This run uses the IHP SG13G2 PDK with a modified .lib file. The gates' delay, capacitance and power values were changed, so the results differ from those of the original IHP SG13G2. The other PDK files (.lef, .gds, wire RC) are unchanged.

## config.mk

```make
export PLATFORM = ihp-sg13g2
export DESIGN_NAME = speed_session_ctrl
export DESIGN_NICKNAME = d
export VERILOG_FILES = /design/src/rtl/speed_pkg.sv /design/src/rtl/pulse_sync_edge.sv /design/src/rtl/speed_session_ctrl.sv
export SDC_FILE = /design/constraint.sdc
export NUM_CORES = 1
export LEC_CHECK = 0
export BUFFER_PORTS_ARGS = -buffer_cell sg13g2_buf_2
export CAP_MARGIN = 20
export CORE_AREA = 18 18 172 160
export DETAILED_ROUTE_END_ITERATION = 16
export DIE_AREA = 0 0 190 178
export LIB_FILES = /design/modified/sg13g2_stdcell_typ_1p20V_25C.lib
export PLACE_DENSITY = 0.53
export RECOVER_POWER = 50
export SETUP_SLACK_MARGIN = 0.02
export SLEW_MARGIN = 5
export SYNTH_ARGS = -nofsm -noshare
export SYNTH_HDL_FRONTEND = slang
export SYNTH_SLANG_ARGS = --single-unit
```

## constraint.sdc

```tcl
create_clock -name clk -period 3.82 [get_ports clk]
set_input_delay 0.191 -clock clk [delete_from_list [all_inputs] [get_ports clk]]
set_output_delay 0.191 -clock clk [all_outputs]
set_load 0.05 [all_outputs]
```

## src/rtl/speed_pkg.sv

```systemverilog
// Shared types and default constants for the speed-check session controller.
package speed_pkg;

  typedef enum logic [1:0] {
    IDLE = 2'd0,
    RUN  = 2'd1,
    DONE = 2'd2
  } state_e;

  localparam int TICK_DIV_DEF   = 100_000_000;
  localparam int WINDOW_SEC_DEF = 10;
  localparam int THRESHOLD_DEF  = 33;
  localparam int PASS_MAX_DEF   = 9;
  localparam int CNT_W_DEF      = 9;

endpackage

```

## src/rtl/pulse_sync_edge.sv

```systemverilog
// Two-flop synchroniser plus registered rising-edge detect for a raw sensor input.
module pulse_sync_edge (
  input  logic clk,
  input  logic reset,
  input  logic sig_i,
  output logic evt_o
);

  logic s1_q, s2_q, s3_q, evt_q;

  // Edge strobe is registered so sensor-to-event latency is exactly three clocks.
  always_ff @(posedge clk or posedge reset) begin
    if (reset) begin
      s1_q  <= 1'b0;
      s2_q  <= 1'b0;
      s3_q  <= 1'b0;
      evt_q <= 1'b0;
    end else begin
      s1_q  <= sig_i;
      s2_q  <= s1_q;
      s3_q  <= s2_q;
      evt_q <= s2_q & ~s3_q;
    end
  end

  assign evt_o = evt_q;

endmodule

```

## src/rtl/speed_session_ctrl.sv

```systemverilog
// Timed speed-check session: per-second tick, pulse counting and qualifying-second tally.
module speed_session_ctrl
  import speed_pkg::*;
#(
  parameter int TICK_DIV   = TICK_DIV_DEF,
  parameter int WINDOW_SEC = WINDOW_SEC_DEF,
  parameter int THRESHOLD  = THRESHOLD_DEF,
  parameter int PASS_MAX   = PASS_MAX_DEF,
  parameter int CNT_W      = CNT_W_DEF
) (
  input  logic             clk,
  input  logic             reset,
  input  logic             start,
  input  logic             clear,
  input  logic             pulse_in,
  output logic             busy,
  output logic             done,
  output logic             sec_tick,
  output logic [4:0]       elapsed,
  output logic [CNT_W-1:0] pulse_count,
  output logic [15:0]      pass_count
);

  localparam int              PW        = (TICK_DIV > 1) ? $clog2(TICK_DIV) : 1;
  localparam logic [PW-1:0]   TICK_LAST = PW'(TICK_DIV - 1);
  localparam logic [CNT_W-1:0] CNT_MAX  = '1;
  localparam logic [4:0]      WIN       = 5'(WINDOW_SEC);
  localparam logic [15:0]     PMAX      = 16'(PASS_MAX);

  state_e           state_q, state_d;
  logic [PW-1:0]    presc_q, presc_d;
  logic             tick_q, tick_d;
  logic [4:0]       el_q, el_d;
  logic [CNT_W-1:0] pc_q, pc_d;
  logic [15:0]      pass_q, pass_d;
  logic             pulse_evt;
  logic [CNT_W:0]   eff_raw;
  logic [CNT_W-1:0] eff;

  pulse_sync_edge u_sync (
    .clk   (clk),
    .reset (reset),
    .sig_i (pulse_in),
    .evt_o (pulse_evt)
  );

  // An event landing on the tick still belongs to the second that is ending.
  assign eff_raw = {1'b0, pc_q} + (CNT_W+1)'(pulse_evt);
  assign eff     = eff_raw[CNT_W] ? CNT_MAX : eff_raw[CNT_W-1:0];

  always_comb begin
    state_d = state_q;
    presc_d = presc_q;
    el_d    = el_q;
    pc_d    = pc_q;
    pass_d  = pass_q;
    case (state_q)
      IDLE, DONE: begin
        presc_d = '0;
        if (start) begin
          state_d = RUN;
          el_d    = '0;
          pc_d    = '0;
          pass_d  = '0;
        end
      end
      RUN: begin
        if (tick_q) begin
          presc_d = '0;
          pc_d    = '0;
          el_d    = el_q + 5'd1;
          if (32'(eff) >= 32'(THRESHOLD) && pass_q < PMAX) pass_d = pass_q + 16'd1;
          if (el_q + 5'd1 == WIN) state_d = DONE;
        end else begin
          presc_d = presc_q + PW'(1);
          if (pulse_evt && pc_q != CNT_MAX) pc_d = pc_q + CNT_W'(1);
        end
      end
      default: state_d = IDLE;
    endcase
    if (clear) begin
      state_d = IDLE;
      presc_d = '0;
      el_d    = '0;
      pc_d    = '0;
      pass_d  = '0;
    end
    // Registered strobe: high in exactly the cycle the prescaler sits at its last count.
    tick_d = (state_d == RUN) && (presc_d == TICK_LAST);
  end

  always_ff @(posedge clk or posedge reset) begin
    if (reset) begin
      state_q <= IDLE;
      presc_q <= '0;
      tick_q  <= 1'b0;
      el_q    <= '0;
      pc_q    <= '0;
      pass_q  <= '0;
    end else begin
      state_q <= state_d;
      presc_q <= presc_d;
      tick_q  <= tick_d;
      el_q    <= el_d;
      pc_q    <= pc_d;
      pass_q  <= pass_d;
    end
  end

  assign busy        = (state_q == RUN);
  assign done        = (state_q == DONE);
  assign sec_tick    = tick_q;
  assign elapsed     = el_q;
  assign pulse_count = pc_q;
  assign pass_count  = pass_q;

endmodule

```

## ihp-sg13g2_excerpts/config.mk

```make
# From ihp-sg13g2/config.mk (excerpt)
# The design's config.mk overrides what is set with ?=.
export DONT_USE_CELLS += \
sg13g2_lgcp_1 \
sg13g2_sighold \
sg13g2_slgcp_1 \
sg13g2_dfrbp_2
export MIN_ROUTING_LAYER    ?= Metal2
export MAX_ROUTING_LAYER    ?= Metal5
```

## ihp-sg13g2_excerpts/tech.lef

```lef
# From ihp-sg13g2/lef/sg13g2_tech.lef (excerpt)
LAYER Metal2
  TYPE ROUTING ;
  DIRECTION VERTICAL ;
  PITCH 0.48 ;
  WIDTH 0.20 ;
END Metal2
LAYER Metal3
  TYPE ROUTING ;
  DIRECTION HORIZONTAL ;
  PITCH 0.42 ;
  WIDTH 0.20 ;
END Metal3
LAYER Metal4
  TYPE ROUTING ;
  DIRECTION VERTICAL ;
  PITCH 0.48 ;
  WIDTH 0.20 ;
END Metal4
LAYER Metal5
  TYPE ROUTING ;
  DIRECTION HORIZONTAL ;
  PITCH 0.42 ;
  WIDTH 0.20 ;
END Metal5
# From ihp-sg13g2/lef/sg13g2_stdcell.lef (excerpt)
SITE CoreSite
  CLASS CORE ;
  SIZE 0.48 BY 3.78 ;
END CoreSite
```

## ihp-sg13g2_excerpts/setRC.tcl

```tcl
# From ihp-sg13g2/setRC.tcl (excerpt)
# kohm/um and pF/um, for estimates until the routed wires are extracted.
set_layer_rc -layer Metal2 -resistance 2.53519E-03 -capacitance 1.69121E-04
set_layer_rc -layer Metal3 -resistance 1.54329E-03 -capacitance 1.82832E-04
set_layer_rc -layer Metal4 -resistance 6.31424E-04 -capacitance 1.66454E-04
set_layer_rc -layer Metal5 -resistance 6.84051E-04 -capacitance 8.57431E-05
set_wire_rc -signal -resistance 2.07259E-03 -capacitance 1.73072E-04
set_wire_rc -clock -resistance 2.48603E-03 -capacitance 1.44812E-04
```

## ihp-sg13g2_excerpts/modified/cells.lib

```liberty
/* modified .lib (not the original values) */
/* An excerpt, not the whole library; the values are the modified ones that the flow read. Cells:
   for some kinds of gate, the type with the most instances after synthesis of run 1. It also covers
   part of the worst setup path after synthesis of run 1. Delay tables are given for some arcs of
   that path, cut to the rows and columns near its slews and loads. Of an arc's conditions, only
   those that set its delay on the path are kept. Further tables are examples, with their first few
   index points only. Everything else is left out. */
/* /design/modified/sg13g2_stdcell_typ_1p20V_25C.lib (modified) */
library (sg13g2_stdcell_typ_1p20V_25C) {
  delay_model : table_lookup;
  capacitive_load_unit (1,pf);
  leakage_power_unit : "1pW";
  time_unit : "1ns";
  voltage_unit : "1V";
  nom_voltage : 1.2;
  power_lut_template (POWER_7x7ds1) {
    variable_1 : input_transition_time;
    variable_2 : total_output_net_capacitance;
  }
  lu_table_template (TIMING_DELAY_7x7ds1) {
    variable_1 : input_net_transition;
    variable_2 : total_output_net_capacitance;
  }
  power_lut_template (passive_POWER_7x1ds1) {
    variable_1 : input_transition_time;
  }
  cell (sg13g2_a21oi_1) {
    area : 9.072;
    cell_leakage_power : 106.464;
    pin (Y) {
      direction : "output";
      function : "!((A1*A2)+B1)";
      timing () {
        related_pin : "A1";
        timing_sense : negative_unate;
        timing_type : combinational;
        cell_rise (TIMING_DELAY_7x7ds1) {
          index_1 ("0.0186, 0.0966");
          index_2 ("0.001, 0.0234");
          values ( \
            "0.0436265, 0.166194", \
            "0.0675625, 0.196381" \
          );
        }
      }
      internal_power () {
        related_pin : "B1";
        rise_power (POWER_7x7ds1) {
          index_1 ("0.0186, 0.0966");
          index_2 ("0.001, 0.0234, 0.039");
          values ( \
            "0.00224888, 0.00269757, 0.00265618", \
            "0.00218927, 0.00244801, 0.00249617" \
          );
        }
      }
    }
    pin (A1) {
      direction : "input";
      capacitance : 0.00313448;
    }
    pin (A2) {
      direction : "input";
      capacitance : 0.00317147;
    }
    pin (B1) {
      direction : "input";
      capacitance : 0.00299342;
    }
  }
  cell (sg13g2_and2_1) {
    area : 9.072;
    cell_leakage_power : 94.9509;
    pin (X) {
      direction : "output";
      function : "(A*B)";
      timing () {
        related_pin : "A";
        timing_sense : positive_unate;
        timing_type : combinational;
        cell_rise (TIMING_DELAY_7x7ds1) {
          index_1 ("0.0186, 0.0966");
          index_2 ("0.001, 0.0234, 0.039");
          values ( \
            "0.0914905, 0.186413, 0.246723", \
            "0.135912, 0.232178, 0.292383" \
          );
        }
      }
    }
    pin (A) {
      direction : "input";
      capacitance : 0.00259341;
    }
    pin (B) {
      direction : "input";
      capacitance : 0.00258684;
    }
  }
  cell (sg13g2_buf_1) {
    area : 7.2576;
    cell_leakage_power : 76.1187;
    pin (X) {
      direction : "output";
      function : "A";
    }
    pin (A) {
      direction : "input";
      capacitance : 0.00230866;
    }
  }
  cell (sg13g2_buf_2) {
    area : 9.072;
    pin (X) {
      direction : "output";
      function : "A";
      timing () {
        related_pin : "A";
        timing_sense : positive_unate;
        timing_type : combinational;
        cell_rise (TIMING_DELAY_7x7ds1) {
          index_1 ("0.0186, 0.0966");
          index_2 ("0.001, 0.0468");
          values ( \
            "0.0616751, 0.138822", \
            "0.102859, 0.181195" \
          );
        }
      }
    }
    pin (A) {
      direction : "input";
      capacitance : 0.00267165;
    }
  }
  cell (sg13g2_dfrbpq_1) {
    area : 48.9888;
    cell_leakage_power : 495.201;
    pin (Q) {
      direction : "output";
      function : "IQ";
      timing () {
        related_pin : "CLK";
        timing_sense : non_unate;
        timing_type : rising_edge;
        cell_rise (TIMING_DELAY_7x7ds1) {
          index_1 ("0.0186, 0.0966, 0.174");
          index_2 ("0.001, 0.0234");
          values ( \
            "0.204769, 0.290238", \
            "0.253987, 0.34021", \
            "0.287613, 0.373677" \
          );
        }
      }
    }
    pin (CLK) {
      direction : "input";
      capacitance : 0.00299125;
      internal_power () {
        rise_power (passive_POWER_7x1ds1) {
          index_1 ("0.0186, 0.0966");
          values ( \
            "0.0132562, 0.0127926" \
          );
        }
      }
    }
    pin (D) {
      direction : "input";
      capacitance : 0.00153319;
    }
    pin (RESET_B) {
      direction : "input";
      capacitance : 0.00549359;
    }
    ff (IQ,IQN) {
      clear : "RESET_B'";
      clocked_on : "CLK";
      next_state : "D";
    }
  }
  cell (sg13g2_inv_1) {
    area : 5.4432;
    cell_leakage_power : 44.1022;
    pin (Y) {
      direction : "output";
      function : "!(A)";
      timing () {
        related_pin : "A";
        timing_sense : negative_unate;
        timing_type : combinational;
        cell_rise (TIMING_DELAY_7x7ds1) {
          index_1 ("0.0966, 0.174");
          index_2 ("0.039, 0.0648, 0.108");
          values ( \
            "0.237832, 0.336652, 0.501558", \
            "0.291507, 0.394615, 0.56008" \
          );
        }
      }
    }
    pin (A) {
      direction : "input";
      capacitance : 0.00232263;
    }
  }
  cell (sg13g2_mux2_1) {
    area : 18.144;
    cell_leakage_power : 211.852;
    pin (X) {
      direction : "output";
      function : "(!S*A0)+(S*A1)";
      timing () {
        related_pin : "A0";
        timing_sense : positive_unate;
        timing_type : combinational;
        cell_rise (TIMING_DELAY_7x7ds1) {
          index_1 ("0.0186, 0.0966, 0.174");
          index_2 ("0.001, 0.0234, 0.039");
          values ( \
            "0.0707639, 0.134018, 0.173778", \
            "0.102573, 0.166126, 0.205972", \
            "0.12422, 0.188572, 0.228546" \
          );
        }
      }
    }
    pin (A0) {
      direction : "input";
      capacitance : 0.00272494;
    }
    pin (A1) {
      direction : "input";
      capacitance : 0.00282692;
    }
    pin (S) {
      direction : "input";
      capacitance : 0.0049493;
    }
  }
  cell (sg13g2_nand2_1) {
    area : 7.2576;
    cell_leakage_power : 80.4331;
    pin (Y) {
      direction : "output";
      function : "!(A*B)";
    }
    pin (A) {
      direction : "input";
      capacitance : 0.00314566;
    }
    pin (B) {
      direction : "input";
      capacitance : 0.00324615;
    }
  }
  cell (sg13g2_nand4_1) {
    area : 10.8864;
    pin (Y) {
      direction : "output";
      function : "!(A*B*C*D)";
      timing () {
        related_pin : "D";
        timing_sense : negative_unate;
        timing_type : combinational;
        cell_fall (TIMING_DELAY_7x7ds1) {
          index_1 ("0.0966, 0.174, 0.3294");
          index_2 ("0.001, 0.0234");
          values ( \
            "0.130553, 0.347982", \
            "0.1518, 0.376123", \
            "0.182988, 0.424818" \
          );
        }
      }
    }
    pin (A) {
      direction : "input";
      capacitance : 0.00312942;
    }
    pin (B) {
      direction : "input";
      capacitance : 0.00328127;
    }
    pin (C) {
      direction : "input";
      capacitance : 0.00330169;
    }
    pin (D) {
      direction : "input";
      capacitance : 0.00326928;
    }
  }
  cell (sg13g2_nor2_1) {
    area : 7.2576;
    cell_leakage_power : 62.1926;
    pin (Y) {
      direction : "output";
      function : "!(A+B)";
    }
    pin (A) {
      direction : "input";
      capacitance : 0.00328393;
    }
    pin (B) {
      direction : "input";
      capacitance : 0.00315258;
    }
  }
  cell (sg13g2_nor4_2) {
    area : 21.7728;
    pin (Y) {
      direction : "output";
      function : "!(A+B+C+D)";
      timing () {
        related_pin : "C";
        timing_sense : negative_unate;
        timing_type : combinational;
        cell_rise (TIMING_DELAY_7x7ds1) {
          index_1 ("0.0966, 0.174");
          index_2 ("0.001, 0.0468, 0.078");
          values ( \
            "0.140501, 0.479007, 0.704707", \
            "0.159918, 0.508639, 0.73463" \
          );
        }
      }
    }
    pin (A) {
      direction : "input";
      capacitance : 0.00621959;
    }
    pin (B) {
      direction : "input";
      capacitance : 0.00617453;
    }
    pin (C) {
      direction : "input";
      capacitance : 0.00612582;
    }
    pin (D) {
      direction : "input";
      capacitance : 0.00597669;
    }
  }
  cell (sg13g2_o21ai_1) {
    area : 9.072;
    cell_leakage_power : 153.234;
    pin (Y) {
      direction : "output";
      function : "!((A1+A2)*B1)";
      timing () {
        related_pin : "B1";
        timing_sense : negative_unate;
        timing_type : combinational;
        when : "(!A1 * A2)";
        cell_rise (TIMING_DELAY_7x7ds1) {
          index_1 ("0.0186, 0.0966");
          index_2 ("0.001, 0.0234, 0.039");
          values ( \
            "0.0432486, 0.171374, 0.257649", \
            "0.0824868, 0.242972, 0.331124" \
          );
        }
      }
      internal_power () {
        related_pin : "B1";
        rise_power (POWER_7x7ds1) {
          index_1 ("0.0186, 0.0966, 0.174");
          index_2 ("0.001, 0.0234");
          values ( \
            "0.00119104, 0.00155222", \
            "0.00108318, 0.00138622", \
            "0.00118746, 0.00128449" \
          );
        }
      }
    }
    pin (A1) {
      direction : "input";
      capacitance : 0.00262981;
    }
    pin (A2) {
      direction : "input";
      capacitance : 0.00260567;
    }
    pin (B1) {
      direction : "input";
      capacitance : 0.00250351;
    }
  }
  cell (sg13g2_or2_1) {
    area : 9.072;
    cell_leakage_power : 67.788;
    pin (X) {
      direction : "output";
      function : "(A+B)";
    }
    pin (A) {
      direction : "input";
      capacitance : 0.00190094;
    }
    pin (B) {
      direction : "input";
      capacitance : 0.00176878;
    }
  }
  cell (sg13g2_or4_1) {
    area : 14.5152;
    pin (X) {
      direction : "output";
      function : "(A+B+C+D)";
      timing () {
        related_pin : "C";
        timing_sense : positive_unate;
        timing_type : combinational;
        cell_fall (TIMING_DELAY_7x7ds1) {
          index_1 ("0.0966, 0.174");
          index_2 ("0.001, 0.0234");
          values ( \
            "0.305065, 0.443837", \
            "0.339037, 0.479167" \
          );
        }
      }
    }
    pin (A) {
      direction : "input";
      capacitance : 0.00199264;
    }
    pin (B) {
      direction : "input";
      capacitance : 0.00192281;
    }
    pin (C) {
      direction : "input";
      capacitance : 0.00189758;
    }
    pin (D) {
      direction : "input";
      capacitance : 0.00183436;
    }
  }
  cell (sg13g2_xor2_1) {
    area : 14.5152;
    cell_leakage_power : 114.587;
    pin (X) {
      direction : "output";
      function : "(A^B)";
      timing () {
        related_pin : "A";
        timing_sense : non_unate;
        timing_type : combinational;
        cell_rise (TIMING_DELAY_7x7ds1) {
          index_1 ("0.0186, 0.0966, 0.174");
          index_2 ("0.001, 0.0234");
          values ( \
            "0.0540281, 0.175414", \
            "0.0803524, 0.205866", \
            "0.096462, 0.2315" \
          );
        }
      }
    }
    pin (A) {
      direction : "input";
      capacitance : 0.00574527;
    }
    pin (B) {
      direction : "input";
      capacitance : 0.00513561;
    }
  }
}
```

# results with the modified .lib
# Use of the excerpt's cells after synthesis of run 1
[synth_cell_usage]
columns = ["cell", "count", "area_um2"]
rows = [
  ["dfrbpq_1", 64, 3135.3],
  ["a21oi_1", 40, 362.9],
  ["o21ai_1", 39, 353.8],
  ["nor2_1", 36, 261.3],
  ["nand2_1", 34, 246.8],
  ["inv_1", 24, 130.6],
  ["and2_1", 22, 199.6],
  ["nand4_1", 13, 141.5],
  ["buf_1", 12, 87.1],
  ["or2_1", 6, 54.4],
  ["mux2_1", 4, 72.6],
  ["or4_1", 3, 43.5],
  ["xor2_1", 3, 43.5],
  ["nor4_2", 2, 43.5],
  ["buf_2", 1, 9.1],
  ["other types (16)", 103, 1117.5],
  ["total", 406, 6303.0],
]

# Slew, load and delay along the worst setup path after synthesis of run 1
# Ideal clock, no wire load.
[synth_launch]
path_kind = "reg2reg"
launch_clk_at_ns = 0.0000
[synth_path_arcs]
columns = ["cell", "arc", "edge_in_out", "in_slew_ns", "load_pF", "cell_delay_ns", "out_arrival_ns"]
rows = [
  ["dfrbpq_1", "CLK to Q", "rise to rise", 0.0000, 0.0027, 0.1996, 0.1996],
  ["buf_2", "A to X", "rise to rise", 0.0311, 0.0266, 0.1114, 0.3110],
  ["nand2b_1", "B to Y", "rise to fall", 0.0715, 0.0208, 0.1736, 0.4846],
  ["inv_1", "A to Y", "fall to rise", 0.1589, 0.0600, 0.3643, 0.8489],
  ["nand2_1", "B to Y", "rise to fall", 0.3555, 0.0140, 0.2244, 1.0733],
  ["buf_1", "A to X", "fall to fall", 0.1580, 0.0265, 0.1827, 1.2560],
  ["or4_1", "C to X", "fall to fall", 0.0996, 0.0024, 0.3153, 1.5713],
  ["o21ai_1", "B1 to Y", "fall to rise", 0.0674, 0.0034, 0.0837, 1.6550],
  ["nand4_1", "D to Y", "rise to fall", 0.1230, 0.0061, 0.1878, 1.8427],
  ["nor4_2", "C to Y", "fall to rise", 0.1310, 0.0015, 0.1530, 1.9958],
]
[synth_capture]
arrival_time_ns = 1.9958
required_ns = 3.6319
path_slack_ns = 1.6361

# results with the modified .lib
==> flow_metrics.tcl, run 1 <==
set metrics [dict create \
    status "complete, but fails checks" \
    violations "max-fanout violations" \
    leakage_nw 1050 \
    r2r_start "presc_q[2]" \
    via_per_inst 6.73 \
    routed_wirelength_um 13000 \
    switchingPower_w 0.000291 \
    clock.fmax_mhz 381 \
    num_vias 3169 \
    cts-htree-levels 4 \
    insertion_delay_ns 0.33 \
    p_int_w 0.00153 \
    cp.arrival_ns 2.76 \
    min_from "clear" \
    p_per_area_nw_per_um2 245 \
    numClockSinks 64 \
    rows 37 \
    layout-drive-gt1-share_pct 9.13 \
    syn_inst 406 \
    cp_max_fo 7 \
    p_sw_share_pct 16.0 \
    drc 0 \
    drv_slew 0 \
    portBuffers 37 \
    pwr-share-clk_pct 37.0 \
    grt_overflow_total 0 \
    whs_ns 0.129 \
    drtPass1Iterations 4 \
    grt_pass1_vias 3163 \
    critPathLaunchType "flip-flop" \
    yosysWarnings 1 \
    ys_ff_latch 64 \
    hold_end "presc_q[1]" \
    cp_data_required_time_ns 3.96 \
    cts_buffer_depth 2 \
    drv_fanout 1 \
    period_share_pct 68.7 \
    wl_metal2_um 6800 \
    rrSetupSlack_ns 1.19 \
    cts_made_buffers 17 \
    hold_viol 0 \
    start_util_pct 29.3 \
    wl_metal4_um 355 \
    period_minus_slack_ns 2.63 \
    tap_cells 0 \
    synth_fp_nets 411 \
    crit_type "reg -> reg" \
    die_y_um 178 \
    hold_path_depth 2 \
    num_antenna_cells 0 \
    drt_iter0_markers 222 \
    yosysUniqueCellTypes 31 \
    fin_util_pct 34.6 \
    die_w_um 190 \
    tightest_slew_ns 0.660 \
    drv_cap 0 \
    grt_max_degree 17 \
    antenna_found_initial 0 \
    cp-end-kind "flip-flop" \
    synth_seq_area_share_pct 49.7 \
    io-pin-count 38 \
    syn_to_final_growth_pct 18.0 \
    final.setup_skew_ns 0.00439 \
    peakVddDrop_uv 4460 \
    wl_per_cell_um 27.6 \
    syn_area_um2 6300 \
    synth_area_per_cell_um2 15.5 \
    cts_tree "built" \
    sequentialPowerShare_pct 60.1 \
    relSlewSlack_pct 73.7 \
    grt_usage_pct 5.31 \
    dp_hpwl_um 9950 \
    fin_nets 478 \
    rr_endpoint "sec_tick" \
    reg2regPathDepth 7 \
    grt_pass1_wl_um 20500 \
    cts_root_buf "buf_8" \
    hp-class "in -> reg" \
    tns_ns 0 \
    antenna_left 0 \
    clk_pin_slew_ns 0.03 \
    rsz0062_at_grt "false" \
    dieArea_um2 33800 \
    place_congestion 0.457 \
    core_area_um2 21500 \
    p_comb_share_pct 2.9 \
    metal3RoutedLength_um 5840 \
    setup_viol 0 \
]
per-layer routing:
layer	track usage [%]	vias to the layer above	part of all wire, %
Metal5	0	-	0
Metal2	13.2	1467	52
Metal3	8.62	77	45
Metal1	-	1625	-
Metal4	0	0	2.7
logic make-up after synthesis:
group,Yosys count,synth area share (%)
AND/OR/NAND/NOR,203,30.2
AO/OA/AOI/OAI,94,14.4
flip-flops,64,49.7
buffers and inverters,37,3.60
XOR/XNOR,4,0.921
multiplexers,4,1.15
worst max path at each step:
stage / from / to / slack (ns)
3_5_place_dp: presc_q[2] / sec_tick / 1.34
2_1_floorplan: reset / elapsed[0] / 1.62
4_1_cts: presc_q[2] / sec_tick / 1.30
6_report: presc_q[2] / sec_tick / 1.19
3_3_place_gp: state_q[1] / sec_tick / 1.36
5_1_grt: presc_q[2] / sec_tick / 1.08
layout make-up:
type | count | area, um^2
multi-input cells | 305 | 2940
clock buffers | 17 | 749
repair buffers | 61 | 484
flip-flops and latches | 64 | 3140
fillers | 1382 | 14000
inverters | 24 | 131
flip-flops by register name, indices dropped and copies added (netlist names):
signal	count
u_sync.s3_q	1
u_sync.s1_q	1
pass_count	16
sec_tick	1
pulse_count	9
presc_q	27
u_sync.evt_o	1
state_q	2
u_sync.s2_q	1
elapsed	5
cells in the mapped netlist (all sizes together):
library cell,n,area (um^2)
nor4,11,142
nand4,13,142
nor2,38,283
nand3,18,163
and4,9,131
o21ai,39,354
buf,13,96.2
nand2,34,247
nor3,14,127
nand3b,5,63.5
xor2,3,43.5
or4,3,43.5
a221oi,5,72.6
a22oi,5,54.2
nor2b,12,112
nand2b,9,81.6
or3,3,38.1
inv,24,131
mux2,4,72.6
and2,22,200
a21o,5,63.5
a21oi,40,363
and3,6,76.2
xnor2,1,14.5
or2,6,54.4
dfrbpq,64,3140
worst max-delay path, cell delays in order, from the launching register on:
cell and delay [ns]:
dfrbpq_1 0.32, nand4_1 0.61, nor2_2 0.36, nand4_1 0.31, or4_1 0.35, o21ai_1 0.09
nand4_1 0.23, nor4_2 0.17
stage by stage:
step / cell area (um^2) / instances / power (W) / worst slack [ns]
finish: 7440 / 471 / 0.00182 / 1.19
global route: 7440 / 471 / 0.00187 / 1.08
CTS: 7480 / 471 / 0.00184 / 1.30
detailed placement: 6710 / 453 / 0.00116 / 1.34
global placement: 6710 / 453 / 0.00116 / 1.36
floorplan: 6300 / 406 / 0.00115 / 1.62
layout by cell type (no fill, tap or decap), types with 3 or more instances in the layout:
cell / Yosys / final
buf_16: 0 / 16
nand4_1: 13 / 13
nor2_1: 36 / 36
nand3b_1: 5 / 5
and3_1: 3 / 3
and4_1: 9 / 9
or4_1: 3 / 3
and2_1: 22 / 22
nor4_1: 9 / 9
a21o_1: 5 / 5
mux2_1: 4 / 4
buf_2: 1 / 18
a21oi_1: 40 / 40
or3_1: 3 / 3
or2_1: 6 / 6
nor3_1: 14 / 14
a221oi_1: 5 / 5
buf_1: 12 / 42
inv_1: 24 / 24
o21ai_1: 39 / 39
nand3_1: 18 / 18
a22oi_1: 5 / 5
nor2b_1: 11 / 11
xor2_1: 3 / 3
nand2b_1: 9 / 9
dfrbpq_1: 64 / 64
and3_2: 3 / 3
nand2_1: 34 / 34
power by group through the flow:
stage | Clock, W | Combinational (W) | Sequential, W
finish | 0.000675 | 0.0000528 | 0.00110
global route | 0.000711 | 0.0000593 | 0.00110
CTS | 0.000688 | 0.0000530 | 0.00110
detailed placement | 0 | 0.0000524 | 0.00111
global placement | 0 | 0.0000522 | 0.00111
floorplan | 0 | 0.0000353 | 0.00111
repair_timing:
action,in CTS,in global routing
endpoints found under the hold margin,1,0
gates resized for setup,0,0
hold buffers,1,0
setup buffers,0,0
No activity file was read; power rests on OpenSTA's default activity.
==> inputs of run 2 (changes only) <==
- clock period: 3.82 -> 2.5 ns (I/O delays scaled with it)
# results with the modified .lib
==> flow_metrics.tcl, run 2 (synthesized netlist as in run 1, its figures left out) <==
set metrics [dict create \
    status "complete, but fails checks" \
    violations "max-fanout violations" \
    antenna_found_initial 0 \
    grt_max_degree 17 \
    drv_slew 0 \
    numClockSinks 64 \
    antenna_left 0 \
    tightest_slew_ns 0.319 \
    wl_metal4_um 331 \
    wl_per_cell_um 27.3 \
    cp_data_required_time_ns 2.63 \
    setup_viol 0 \
    fin_nets 489 \
    p_per_area_nw_per_um2 370 \
    whs_ns 0.0460 \
    wl_metal2_um 6920 \
    layout_commonest_cell "dfrbpq_1" \
    tap_cells 0 \
    p_comb_share_pct 2.9 \
    dp_slack_ns 0.344 \
    layout.cells.non_filler 482 \
    dr.max_layer_used "Metal4" \
    layout_common_cells "dfrbpq_1 (64), buf_1 (45), a21oi_1 (40), o21ai_1 (39), nor2_1 (36)" \
    crit_chain "and4_1, and4_1, nand4_1, or4_1, o21ai_1, nand4_1, nor4_2" \
    core_area_um2 21500 \
    routed_wirelength_um 13200 \
    die_y_um 178 \
    largest_reg_flops 27 \
    cp-end-kind "flip-flop" \
    final.setup_skew_ns 0.00463 \
    setup_ws_ns 0.286 \
    cts_made_buffers 17 \
    clk_pin_slew_ns 0.03 \
    tns_ns 0 \
    critPathLaunchType "flip-flop" \
    drt_iter0_markers 160 \
    rrSetupSlack_ns 0.29 \
    reg2regPathDepth 7 \
    relSlewSlack_pct 87.3 \
    leakage_nw 1050 \
    grt_pass1_wl_um 21100 \
    dieArea_um2 33800 \
    regMostFlops "presc_q" \
    cp.arrival_ns 2.35 \
    hp-class "in -> reg" \
    p_sw_share_pct 16.0 \
    die_w_um 190 \
    drv_fanout 1 \
    insertion_delay_ns 0.33 \
    hold_viol 0 \
    drv_cap 0 \
    layout-drive-gt1-share_pct 10.6 \
    cts_root_buf "buf_8" \
    peakVddDrop_uv 5660 \
    r2r_start "presc_q[10]" \
    cts_setup_buffers 0 \
    period_minus_slack_ns 2.21 \
    rsz0062_at_grt "false" \
    grt_usage_pct 5.45 \
    syn_to_final_growth_pct 19.5 \
    num_vias 3171 \
    num_antenna_cells 0 \
    crit_type "reg -> reg" \
    drtPass1Iterations 4 \
    switchingPower_w 0.000445 \
    p_int_w 0.00234 \
    hold_end "presc_q[5]" \
    metal3RoutedLength_um 5910 \
    cp_max_fo 7 \
    via_per_inst 6.58 \
    start_util_pct 29.3 \
    drc 0 \
    cts-htree-levels 4 \
    sequentialPowerShare_pct 60.1 \
    rows 37 \
    hold_path_depth 2 \
    critical-path-max-stage-delay_ns 0.38 \
    rr_endpoint "sec_tick" \
    grt_overflow_total 0 \
    portBuffers 37 \
    pwr-share-clk_pct 37.0 \
    io-pin-count 38 \
    period_share_pct 88.5 \
    grt_pass1_vias 3258 \
    place_inst 464 \
    cts_buffer_depth 2 \
    cts_tree "built" \
    clock.fmax_mhz 452 \
    cts_resized 0 \
    critical-path-slowest-cell "and4_1" \
    dp_hpwl_um 10100 \
    min_from "clear" \
    place_congestion 0.459 \
]
[run 2: layer usage]
metal,track usage (%),vias up
Metal4,0,0
Metal3,8.93,59
Metal5,0,-
Metal1,-,1646
Metal2,13.4,1466
[run 2: metrics by stage]
stage	area, um^2	utilization, %	power, W
floorplan	6300	-	0.00175
global placement	6790	31.6	0.00177
detailed placement	6790	31.6	0.00177
CTS	7560	35.2	0.00281
global route	7540	35.1	0.00286
finish	7540	35.1	0.00279
[run 2: area by class of cell]
| class | count | area [um^2] |
|---|---|---|
| fill | 1377 | 13900 |
| sequential | 64 | 3140 |
| multi-input combinational | 305 | 2940 |
| clock buffer | 17 | 749 |
| timing repair buffer | 72 | 579 |
| inverter | 24 | 131 |
[run 2: power groups by stage]
stage	registers [W]	logic [W]	clock network [W]
2_1_floorplan	0.00170	0.0000539	0
3_3_place_gp	0.00169	0.0000811	0
3_5_place_dp	0.00169	0.0000821	0
4_1_cts	0.00168	0.0000829	0.00105
5_1_grt	0.00168	0.0000930	0.00109
6_report	0.00168	0.0000816	0.00103
[run 2: worst max-delay path by stage]
stage	end	from	cells past startpoint	slack, ns
2_1_floorplan	sec_tick	state_q[0]	9	0.32
3_3_place_gp	sec_tick	state_q[0]	9	0.37
3_5_place_dp	sec_tick	presc_q[10]	7	0.34
4_1_cts	sec_tick	presc_q[10]	7	0.32
5_1_grt	sec_tick	presc_q[1]	8	0.07
6_report	sec_tick	presc_q[10]	7	0.29
[run 2: critical path: cells and delay by family, from the launching register on]
kind | cells | cell delay [ns]
flops | 1 | 0.31
simple gates | 6 | 1.62
compound gates | 1 | 0.09
[run 2: what timing repair did]
item / CTS / global route
hold buffers: 1 / 0
endpoints found under the hold margin: 1 / 0
endpoints found under the setup margin: 0 / 0
==> inputs of run 3 (changes only) <==
- CORE_AREA: 18 18 172 160 -> 35 35 189 177
- DIE_AREA: 0 0 190 178 -> 0 0 224 212
# results with the modified .lib
==> flow_metrics.tcl, run 3 (synthesized netlist as in run 1, its figures left out) <==
set metrics [dict create \
    antenna_found_initial 0 \
    largest_reg_flops 27 \
    hold_path_depth 2 \
    layout-drive-gt1-share_pct 11.0 \
    drv_slew 0 \
    io-pin-count 38 \
    crit_type "reg -> reg" \
    drc 0 \
    crit_chain "and4_1, nand4_1, nor3_1, mux2_1, a21oi_1, nand4_1, nor4_2" \
    total_power_w 0.00280 \
    status "complete, but fails checks" \
    place_congestion 0.496 \
    use_metal4_pct 0 \
    tns_ns 0 \
    grt_busiest_layer "Metal2" \
    drv_fanout 1 \
    grt_usage_pct 4.01 \
    rsz0062_at_grt "false" \
    clock.fmax_mhz 443 \
    period_share_pct 90.2 \
    dieArea_um2 47500 \
    metal3_usage_pct 7.04 \
    grt_overflow_total 0 \
    final.setup_skew_ns 0.00716 \
    cp-end-kind "flip-flop" \
    cts_root_buf "buf_8" \
    layout.cell_area.non_filler_um2 7550 \
    cp.arrival_ns 2.39 \
    grtUsagemetal2_pct 9.23 \
    grt_pass1_vias 3301 \
    insertion_delay_ns 0.33 \
    hp-class "in -> reg" \
    via_per_inst 6.71 \
    grt_pass1_wl_um 22100 \
    regMostFlops "presc_q" \
    num_vias 3239 \
    place_inst 465 \
    cts-htree-levels 4 \
    die_y_um 212 \
    wl_per_cell_um 29.2 \
    drv_cap 0 \
    nFillCells 1341 \
    critPathLaunchType "flip-flop" \
    layout_common_cells "dfrbpq_1 (64), buf_1 (44), a21oi_1 (40), o21ai_1 (39), nor2_1 (36)" \
    whs_ns 0.0162 \
    p_per_area_nw_per_um2 371 \
    critical-path-slowest-cell "nand4_1" \
    drtPass1Iterations 4 \
    die_w_um 224 \
    routed_wirelength_um 14100 \
    setup_viol 0 \
    tap_cells 0 \
    clk_pin_slew_ns 0.03 \
    layout.cells.non_filler 483 \
    cts_made_buffers 17 \
    num_antenna_cells 0 \
    placed_cell_area_um2 6800 \
    layout_commonest_cell "dfrbpq_1" \
    antenna_left 0 \
    cp_data_required_time_ns 2.63 \
    relSlewSlack_pct 83.0 \
    worst_path_most_repeated_cell "nand4_1" \
    syn_to_final_growth_pct 19.7 \
    cts_tree "built" \
    portBuffers 37 \
    start_util_pct 30.2 \
    hold_viol 0 \
    critical-path-max-stage-delay_ns 0.38 \
    period_minus_slack_ns 2.26 \
    numClockSinks 64 \
    fin_nets 490 \
    peakVddDrop_uv 3180 \
    cp_max_fo 7 \
    leakage_nw 1010 \
    reg2regPathDepth 7 \
    dp_hpwl_um 11000 \
    drt_iter0_markers 208 \
    rows 36 \
    grt_max_degree 17 \
    violations "max-fanout violations" \
    core_area_um2 20900 \
    tightest_slew_ns 0.425 \
    cts_buffer_depth 2 \
]
-- run 3: layout make-up --
class	count	area [um^2]	share of cell area [%]
inverters	24	131	1.73
repair buffers	73	590	7.81
flip-flops and latches	64	3140	41.5
multi-input cells	305	2940	39.0
clock buffers	17	749	9.93
-- run 3: critical path: cells and delay by family (launching register included) --
kind / cells / cell delay (ns)
flip-flops: 1 / 0.32
multiplexers: 1 / 0.20
AO/OA/AOI/OAI: 1 / 0.08
AND/OR/NAND/NOR: 5 / 1.46
-- run 3: worst paths after layout --
path	endpoint	startpoint	slack (ns)
max in group asynchronous	presc_q[9]	reset	1.68
max	sec_tick	presc_q[0]	0.24
min reg2reg	u_sync.s2_q	u_sync.s1_q	0.25
min	presc_q[23]	clear	0.02
min in group asynchronous	u_sync.s2_q	reset	0.36
max reg2reg	sec_tick	presc_q[0]	0.24
-- run 3: where the power goes --
part	switching, W	internal [W]
Combinational	0.0000630	0.0000199
Sequential	0.00000540	0.00167
Clock	0.000386	0.000652
Total	0.000454	0.00234
-- run 3: metal layers --
layer	wire length [um]	part of all wire, %	vias up
Metal5	0	0	-
Metal4	414	2.9	0
Metal3	6860	49	81
Metal2	6850	48	1511
Metal1	-	-	1647
-- run 3: stage by stage --
stage / worst slack, ns / utilization [%]
after floorplan: 0.316 / -
after global placement: 0.314 / 32.5
after detailed placement: 0.299 / 32.5
after CTS: 0.278 / 36.2
after global routing: 0.0986 / 36.1
final: 0.244 / 36.1
-- run 3: timing repair --
item	CTS	global route
hold endpoints to repair	1	0
gates resized for setup	0	0
setup buffers	0	0
hold buffers	1	0
